**config.mk**
```make
export PLATFORM = asap7
export DESIGN_NAME = maxnet_controller
export DESIGN_NICKNAME = d
export VERILOG_FILES = /design/src/rtl/maxnet_controller.sv
export SDC_FILE = /design/constraint.sdc
export NUM_CORES = 1
export LEC_CHECK = 0
export BUFFER_PORTS_ARGS = -buffer_cell BUFx2_ASAP7_75t_R
export CAP_MARGIN = 25
export CORE_ASPECT_RATIO = 2
export CORE_MARGIN = 1.2
export CORE_UTILIZATION = 42
export CORNER = WC
export DETAILED_ROUTE_END_ITERATION = 7
export GPL_TIMING_DRIVEN = 0
export REMOVE_ABC_BUFFERS = 1
export SYNTH_ARGS = -nofsm -noshare
export SYNTH_HDL_FRONTEND = slang
export SYNTH_SLANG_ARGS = --single-unit
```
**constraint.sdc**
```tcl
# times in ps, capacitances in fF
create_clock -name clk -period 1425 [get_ports clk]
set_input_delay 285 -clock clk [delete_from_list [all_inputs] [get_ports clk]]
set_output_delay 285 -clock clk [all_outputs]
set_load 10 [all_outputs]
```
**src/rtl/maxnet_controller.sv**
```systemverilog
// MaxNet winner-take-all engine: loads M activations, then alternates SUM / CHECK / UPDATE
// passes over a circular register file until one cell survives or the iteration cap is reached.
module maxnet_controller #(
    parameter int M         = 10,
    parameter int EPS_SHIFT = 3,
    parameter int MAX_ITER  = 255
) (
    input  logic                   clk,
    input  logic                   reset,
    input  logic                   in_valid,
    output logic                   in_ready,
    input  logic [7:0]             in_data,
    output logic                   busy,
    output logic                   done,
    output logic [$clog2(M)-1:0]   winner_idx,
    output logic [7:0]             winner_val,
    output logic                   no_winner,
    output logic [7:0]             iter_count
);

    localparam int IW = $clog2(M);
    localparam int SW = 8 + IW;
    localparam int CW = $clog2(M + 1);
    localparam logic [IW-1:0] LAST = IW'(M - 1);

    typedef enum logic [2:0] {
        S_LOAD,
        S_SUM,
        S_CHECK,
        S_UPDATE,
        S_DONE
    } state_t;

    state_t        state;
    logic [7:0]    cells [M];
    logic [IW-1:0] load_cnt;
    logic [IW-1:0] pos;
    logic [SW-1:0] sum;
    logic [CW-1:0] nz_cnt;
    logic [IW-1:0] nz_idx;

    logic [7:0]    cur;
    logic [SW-1:0] inh;
    logic [7:0]    upd;
    logic          last;

    // Inhibition uses the SUM-pass snapshot, so every cell sees the previous iteration's values.
    always_comb begin
        cur  = cells[pos];
        last = (pos == LAST);
        inh  = (sum - SW'(cur)) >> EPS_SHIFT;
        upd  = (inh >= SW'(cur)) ? 8'd0 : cur - inh[7:0];
    end

    assign in_ready = (state == S_LOAD);
    assign busy     = (state == S_SUM) || (state == S_CHECK) || (state == S_UPDATE);

    always_ff @(posedge clk or posedge reset) begin
        if (reset) begin
            state      <= S_LOAD;
            load_cnt   <= '0;
            pos        <= '0;
            sum        <= '0;
            nz_cnt     <= '0;
            nz_idx     <= '0;
            iter_count <= '0;
            done       <= 1'b0;
            winner_idx <= '0;
            winner_val <= '0;
            no_winner  <= 1'b0;
            // NOTE: the register file is small and an abort must discard its contents, so it is
            // reset with the rest of the state instead of being left to a RAM macro.
            for (int i = 0; i < M; i++) cells[i] <= '0;
        end else begin
            // NOTE: all state here uses non-blocking assignments; the default below is overridden
            // by a later assignment in the same cycle, which is the intended last-wins behaviour.
            done <= 1'b0;
            case (state)
                S_LOAD: begin
                    if (in_valid) begin
                        cells[load_cnt] <= in_data;
                        if (load_cnt == LAST) begin
                            load_cnt   <= '0;
                            pos        <= '0;
                            sum        <= '0;
                            nz_cnt     <= '0;
                            iter_count <= '0;
                            winner_idx <= '0;
                            winner_val <= '0;
                            no_winner  <= 1'b0;
                            state      <= S_SUM;
                        end else begin
                            load_cnt <= load_cnt + 1'b1;
                        end
                    end
                end
                S_SUM: begin
                    sum <= sum + SW'(cur);
                    if (cur != 8'd0) begin
                        nz_cnt <= nz_cnt + 1'b1;
                        nz_idx <= pos;
                    end
                    if (last) begin
                        pos   <= '0;
                        state <= S_CHECK;
                    end else begin
                        pos <= pos + 1'b1;
                    end
                end
                S_CHECK: begin
                    if (nz_cnt == '0) begin
                        no_winner <= 1'b1;
                        done      <= 1'b1;
                        state     <= S_DONE;
                    end else if (nz_cnt == CW'(1)) begin
                        winner_idx <= nz_idx;
                        winner_val <= cells[nz_idx];
                        done       <= 1'b1;
                        state      <= S_DONE;
                    end else if (iter_count == 8'(MAX_ITER)) begin
                        no_winner <= 1'b1;
                        done      <= 1'b1;
                        state     <= S_DONE;
                    end else begin
                        state <= S_UPDATE;
                    end
                end
                S_UPDATE: begin
                    cells[pos] <= upd;
                    if (last) begin
                        pos        <= '0;
                        sum        <= '0;
                        nz_cnt     <= '0;
                        iter_count <= iter_count + 1'b1;
                        state      <= S_SUM;
                    end else begin
                        pos <= pos + 1'b1;
                    end
                end
                S_DONE:  state <= S_LOAD;
                default: state <= S_LOAD;
            endcase
        end
    end

endmodule

```
==> Yosys cells after proc, flatten, opt, wreduce, memory -nomap -nowiden <==
Cells that the tools add are included.
{ "totals": {"reg_bits": 133, "wordCells": 130, "out_inout_bits": 24, "input_bits": 11} }
{ "classes": {"add_sub_neg": 7, "magnitude_cmp": 6, "n_bitwise": 3, "muxes": 55, "n_reduce_logical": 22, "n_eq_ne": 16} }
{ "ops": {"columns": ["op", "n"], "rows": [
  ["bitwise mux 80 bit", 2],
  ["case mux 80 bit (2 select lines)", 1],
  ["2-to-1 mux 8 bit", 12],
  ["2-to-1 mux 80 bit", 1],
  ["binary-select mux 8 bit (select 4 bit)", 2],
  ["demux 8 bit (select 4 bit)", 2],
  ["2-to-1 mux 12 bit", 3],
  ["case mux 12 bit (3 select lines)", 1],
  ["2-to-1 mux 4 bit", 8],
  ["case mux 8 bit (2 select lines)", 2],
  ["2-to-1 mux 3 bit", 7],
  ["case mux 4 bit (2 select lines)", 2],
  ["greater-or-equal comparator 5 bit (second input constant)", 3],
  ["NOT 4 -> 5 bit", 3],
  ["AND reduction 5 bit", 3],
  ["adder 12 x 8 -> 12 bit", 1],
  ["adder 4 x 1 -> 4 bit (second input constant)", 3],
  ["case mux 3 bit (4 select lines)", 1],
  ["case mux 4 bit (3 select lines)", 1],
  ["AND reduction 4 bit", 3],
  ["subtractor 12 x 8 -> 12 bit", 1],
  ["less-than comparator 5 x 1 -> 1 bit (second input constant)", 2],
  ["greater-or-equal comparator 9 x 8 -> 1 bit", 1],
  ["2-to-1 mux 1 bit", 9],
  ["other kinds (22)", 35]
]} }

==> Logic depth before layout (Yosys ltp) <==
{ "depth": {"word_depth": 9, "depth_mapped": 20, "ltp_nobuf": 17} }

==> Worst setup path before layout <==
No wires, ideal clock.
{ "synth_timing": {"kind": "reg-to-reg", "startpoint": "register pos[0]", "endpoint": "register cells[55] (netlist name)", "required_ps": 1390.2, "path_slack_ps": 448.3, "n_path_buf": 1, "synth_period_minus_slack_ps": 976.7, "setup_time_ps": 34.8, "arrival_time_ps": 941.9, "path_stages_with_launch": 18, "cell_sequence": "DFFASRHQNx1 > INVx2 > BUFx2 > AND2x2 > AO221x1 > OAI22x1 > AOI221x1 > OR4x1 > AND3x1 > OR2x2 > XNOR2x2 > FAx1 > MAJx2 > AOI21x1 > MAJx2 > MAJx2 > XOR2x2 > AO21x1"} }
{ "synth_via": {"elab_chain_cells": 9, "elab_cells_between_ends": 15, "cone_classes": "2 x add/sub; 3 x order compare; 8 x mux; 1 x bitwise; 1 x reduce/logical"} }
{ "synth_rtl": {"columns": ["item", "line", "rtl"], "rows": [
  ["start: declaration", "37", "logic [IW-1:0] pos;"],
  ["start signal: assignment", "107", "pos <= pos + 1'b1;"],
  ["start signal: assignment", "137", "pos <= pos + 1'b1;"],
  ["NOT 4 -> 5 bit (not written as such) *", "49, 129", null],
  ["binary-select mux 8 bit (select 4 bit)", "49", "cur = cells[pos];"],
  ["2-to-1 mux 8 bit (not written as such) (2 in series)", "49", null],
  ["subtractor 12 x 8 -> 12 bit", "51", "inh = (sum - SW'(cur)) >> EPS_SHIFT;"],
  ["subtractor 8 bit or greater-or-equal comparator 9 x 8 -> 1 bit (tied branches)", "52", "upd = (inh >= SW'(cur)) ? 8'd0 : cur - inh[7:0];"],
  ["2-to-1 mux 8 bit", "52", null],
  ["bitwise mux 80 bit *", "129", "cells[pos] <= upd;"],
  ["case mux 80 bit (2 select lines) *", "78", "case (state)"],
  ["end signal: indexed assignment", "81", "cells[load_cnt] <= in_data;"],
  ["end signal: indexed assignment", "129", null],
  ["end: declaration", "35", "logic [7:0] cells [M];"]
]} }
Mark *: on every way between the ends. The rest lies on a longest branch, timed or not. The select of a mux whose other input is x is not followed.
A chain may end at the register's enable or synchronous reset.

==> Worst setup path after layout <==
Ends and elaborated chain as after synthesis.

==> flow_summary.ini <==
[outcome]
status = completed

[cells_and_area]
final_core_utilization = 0.486
nFillCells = 1849
antenna_cells = 0
layout-drive-gt1-share = 0.247
finalNetCount = 1252
multi_input_area_um2 = 79.9
postLayoutCellArea_um2 = 164
syn2layout_area_growth_pct = 14.5
regArea_um2 = 50.4

[critical_path]
cp_num_buf_inv = 6
endpoint_kind = flip-flop
cp_cell_sequence = BUFx6f > BUFx6f > BUFx6f > BUFx6f > BUFx6f > AND2x2 > AO211x2 > AO32x1 > OR2x2 > INVx2 > AND2x2 > OR4x1 > AND3x1 > OR2x2 > XNOR2x2 > FAx1 > MAJx2 > AOI21x1 > MAJx2 > MAJx2 > XOR2x2 > AO21x1
cp_top_family = simple AND/OR/NAND/NOR gates
worstPathArrival_ps = 1303
crit_type = reg2reg
crit_fanout = 11
worst_path_largest_cell_delay_ps = 135
cp_slowest_cell = DFFASRHQNx1
setup.worst_path.start_class = flip-flop
required_ps = 1504
crit_path_frequent_cell = BUFx6f

[placement]
place.port_buffers = 34
post-dp-hpwl_mm = 3.18
place_ws_ps = 218
gp_congestion = 0.613
dpl_cell_area_um2 = 157

[clock_network]
clock_latency_ps = 116
htree_levels = 4
clk_pin_slew_worst_paths_ps = 19
post_cts_resized = 0
clock-sinks = 133
ctsRootBufferMaster = BUFx8
clk_path_buf_depth = 2
numCtsBuffers = 17
cts_tree = built
cts_setup_buffers = 0
hold_buffers = 0

[timing]
layout_setup_ws_ps = 201
rsz0062_at_grt = false
setup_violations = 0
period_minus_slack_ps = 1224
finalClockSkew_ps = 9.20
period_share = 0.859
tightestPinTransition_ps = 267
holdWs_ps = 81.4
hold_viol = 0
slew_headroom = 0.165
final_max_slew_viol_count = 0
fmax_mhz = 817

[synthesis]
yosysWarningCount = 1
async_reset_ff_frac = 1.00
synth.distinct_cells = 39
synthFlopType = DFFASRHQNx1
netlist_instances = 1101
synth-seq-cells = 133
syn_avg_cell_area_um2 = 0.130
synth-seq-area-share = 0.352
syn_area_um2 = 143

[global_route]
grt_pass1_wl_mm = 6.06
grt_usage = 0.111
overflow = 0
grt_pass1_vias = 10200
grt_max_degree = 37

[routing]
ant_nets = 0
wl_m3_mm = 2.40
viasPerCell = 8.10
vias = 11600
wirelength_mm = 4.13
drt_iter0_drc = 365
wl_m4_um = 288
drc = 0
post_drt_wl_per_cell_um = 2.87
routedLengthm2_mm = 1.25
first_pass_iters = 6

[hold_path]
worstHoldPathType = reg2reg

[floorplanning]
rows = 96
initial_core_util = 0.425
pin_count = 35
dieArea_um2 = 441
die-height_um = 28.5
core-area_um2 = 337
die_width_um = 15.5

[job]
maxCapViolations = 0
-- area by class of cell --
cell class / count / share of cell area
clock buffers: 25 / 0.0410
clock inverters: 7 / 0.00418
inverters: 144 / 0.0388
multi-input cells: 733 / 0.487
flip-flops and latches: 133 / 0.307
well taps: 192 / 0.0341
tie cells: 133 / 0.0355
repair buffers: 71 / 0.0523
-- per-stage QoR --
stage               cells  TNS [ps]
finish               1438         0
CTS                  1438         0
floorplan            1143         0
detailed placement   1406         0
global route         1438         0
global placement     1369    -17536
-- worst reg2reg max path: stages (launching register included) --
cell and delay [ps]:
DFFASRHQNx1 135, BUFx6f 55, BUFx6f 33, BUFx6f 35, BUFx6f 35, BUFx6f 35, AND2x2 37, AO211x2 34
AO32x1 56, OR2x2 61, INVx2 48, AND2x2 49, OR4x1 50, AND3x1 62, OR2x2 51, XNOR2x2 64
FAx1 48, MAJx2 54, AOI21x1 24, MAJx2 49, MAJx2 43, XOR2x2 84, AO21x1 48
-- routing by layer --
| layer | vias up | part of all wire | GRT usage |
|---|---|---|---|
| M1 | 4090 | - | - |
| M2 | 6701 | 0.30 | 0.204 |
| M3 | 746 | 0.58 | 0.271 |
| M4 | 108 | 0.070 | 0.0141 |
| M5 | 0 | 0.047 | 0.0435 |
| M6 | 0 | 0 | 0 |
| M7 | - | 0 | 0 |
-- path summary, 6_finish.rpt --
check,slack [ps],from,end,cells past startpoint
min in group asynchronous,197,reset,iter_count[4]$_DFFE_PP0P_,2
max,201,pos[0]$_DFFE_PP0P_,cells[55]$_DFFE_PP0P_,22
min,81,winner_idx[0]$_DFFE_PP0P_,winner_idx[0]$_DFFE_PP0P_,1
min reg2reg,81,winner_idx[0]$_DFFE_PP0P_,winner_idx[0]$_DFFE_PP0P_,1
max in group asynchronous,1047,reset,cells[59]$_DFFE_PP0P_,4
max reg2reg,201,pos[0]$_DFFE_PP0P_,cells[55]$_DFFE_PP0P_,22
-- cells in the final DEF (no fill, tap or decap), drive strengths merged, types with 35 or more instances in the layout --
master and n:
INV 151, DFFASRHQN 133, TIEHI 133, BUF 96, AND4 82, AO21 81
NAND2 75, AO221 68, OA211 55, AND2 52, AND3 42, OR3 40
OA21 37, NOR2 35
-- registers in the layout (all words and copies together), names as in the netlist --
| name | count |
|---|---|
| cells | 80 |
| sum | 12 |
| iter_count | 8 |
| winner_val | 8 |
| load_cnt | 4 |
| nz_cnt | 4 |
| nz_idx | 4 |
| pos | 4 |
| winner_idx | 4 |
| state | 3 |
| done | 1 |
| no_winner | 1 |
-- logic make-up (layout without fill, tap and decap cells) --
logic type,after synthesis,count (layout),share of synthesized area
DFF,133,133,0.352
AOI/OAI and AO/OA,336,336,0.282
adders and majority gates,15,15,0.0178
other,1,133,0.000305
buffers and inverters,234,247,0.0903
xor gates and xnor gates,24,24,0.0270
and+or+nand+nor,358,358,0.230
-- cells in the mapped netlist, types with 4 or more instances --
master / n / area share
AND2x2: 52 / 0.032
AND3x1: 41 / 0.025
AND4x1: 82 / 0.058
AO211x2: 8 / 0.013
AO21x1: 81 / 0.049
AO221x1: 68 / 0.069
AO22x1: 9 / 0.0082
AO32x1: 22 / 0.018
AOI21x1: 20 / 0.016
AOI221x1: 4 / 0.0057
BUFx2: 87 / 0.044
DFFASRHQNx1: 133 / 0.35
FAx1: 8 / 0.011
INVx1: 142 / 0.043
MAJx2: 7 / 0.0064
NAND2x1: 75 / 0.046
NOR2x1: 35 / 0.021
OA211x2: 55 / 0.045
OA21x2: 37 / 0.026
OAI21x1: 20 / 0.016
OAI22x1: 5 / 0.0051
OR2x2: 14 / 0.0085
OR3x1: 40 / 0.024
OR4x1: 12 / 0.0085
XNOR2x2: 18 / 0.020
XOR2x2: 5 / 0.0056
Power is left out: the tool's default activity adds up to more than one toggle a clock period on the data nets, which glitch-free logic cannot reach.
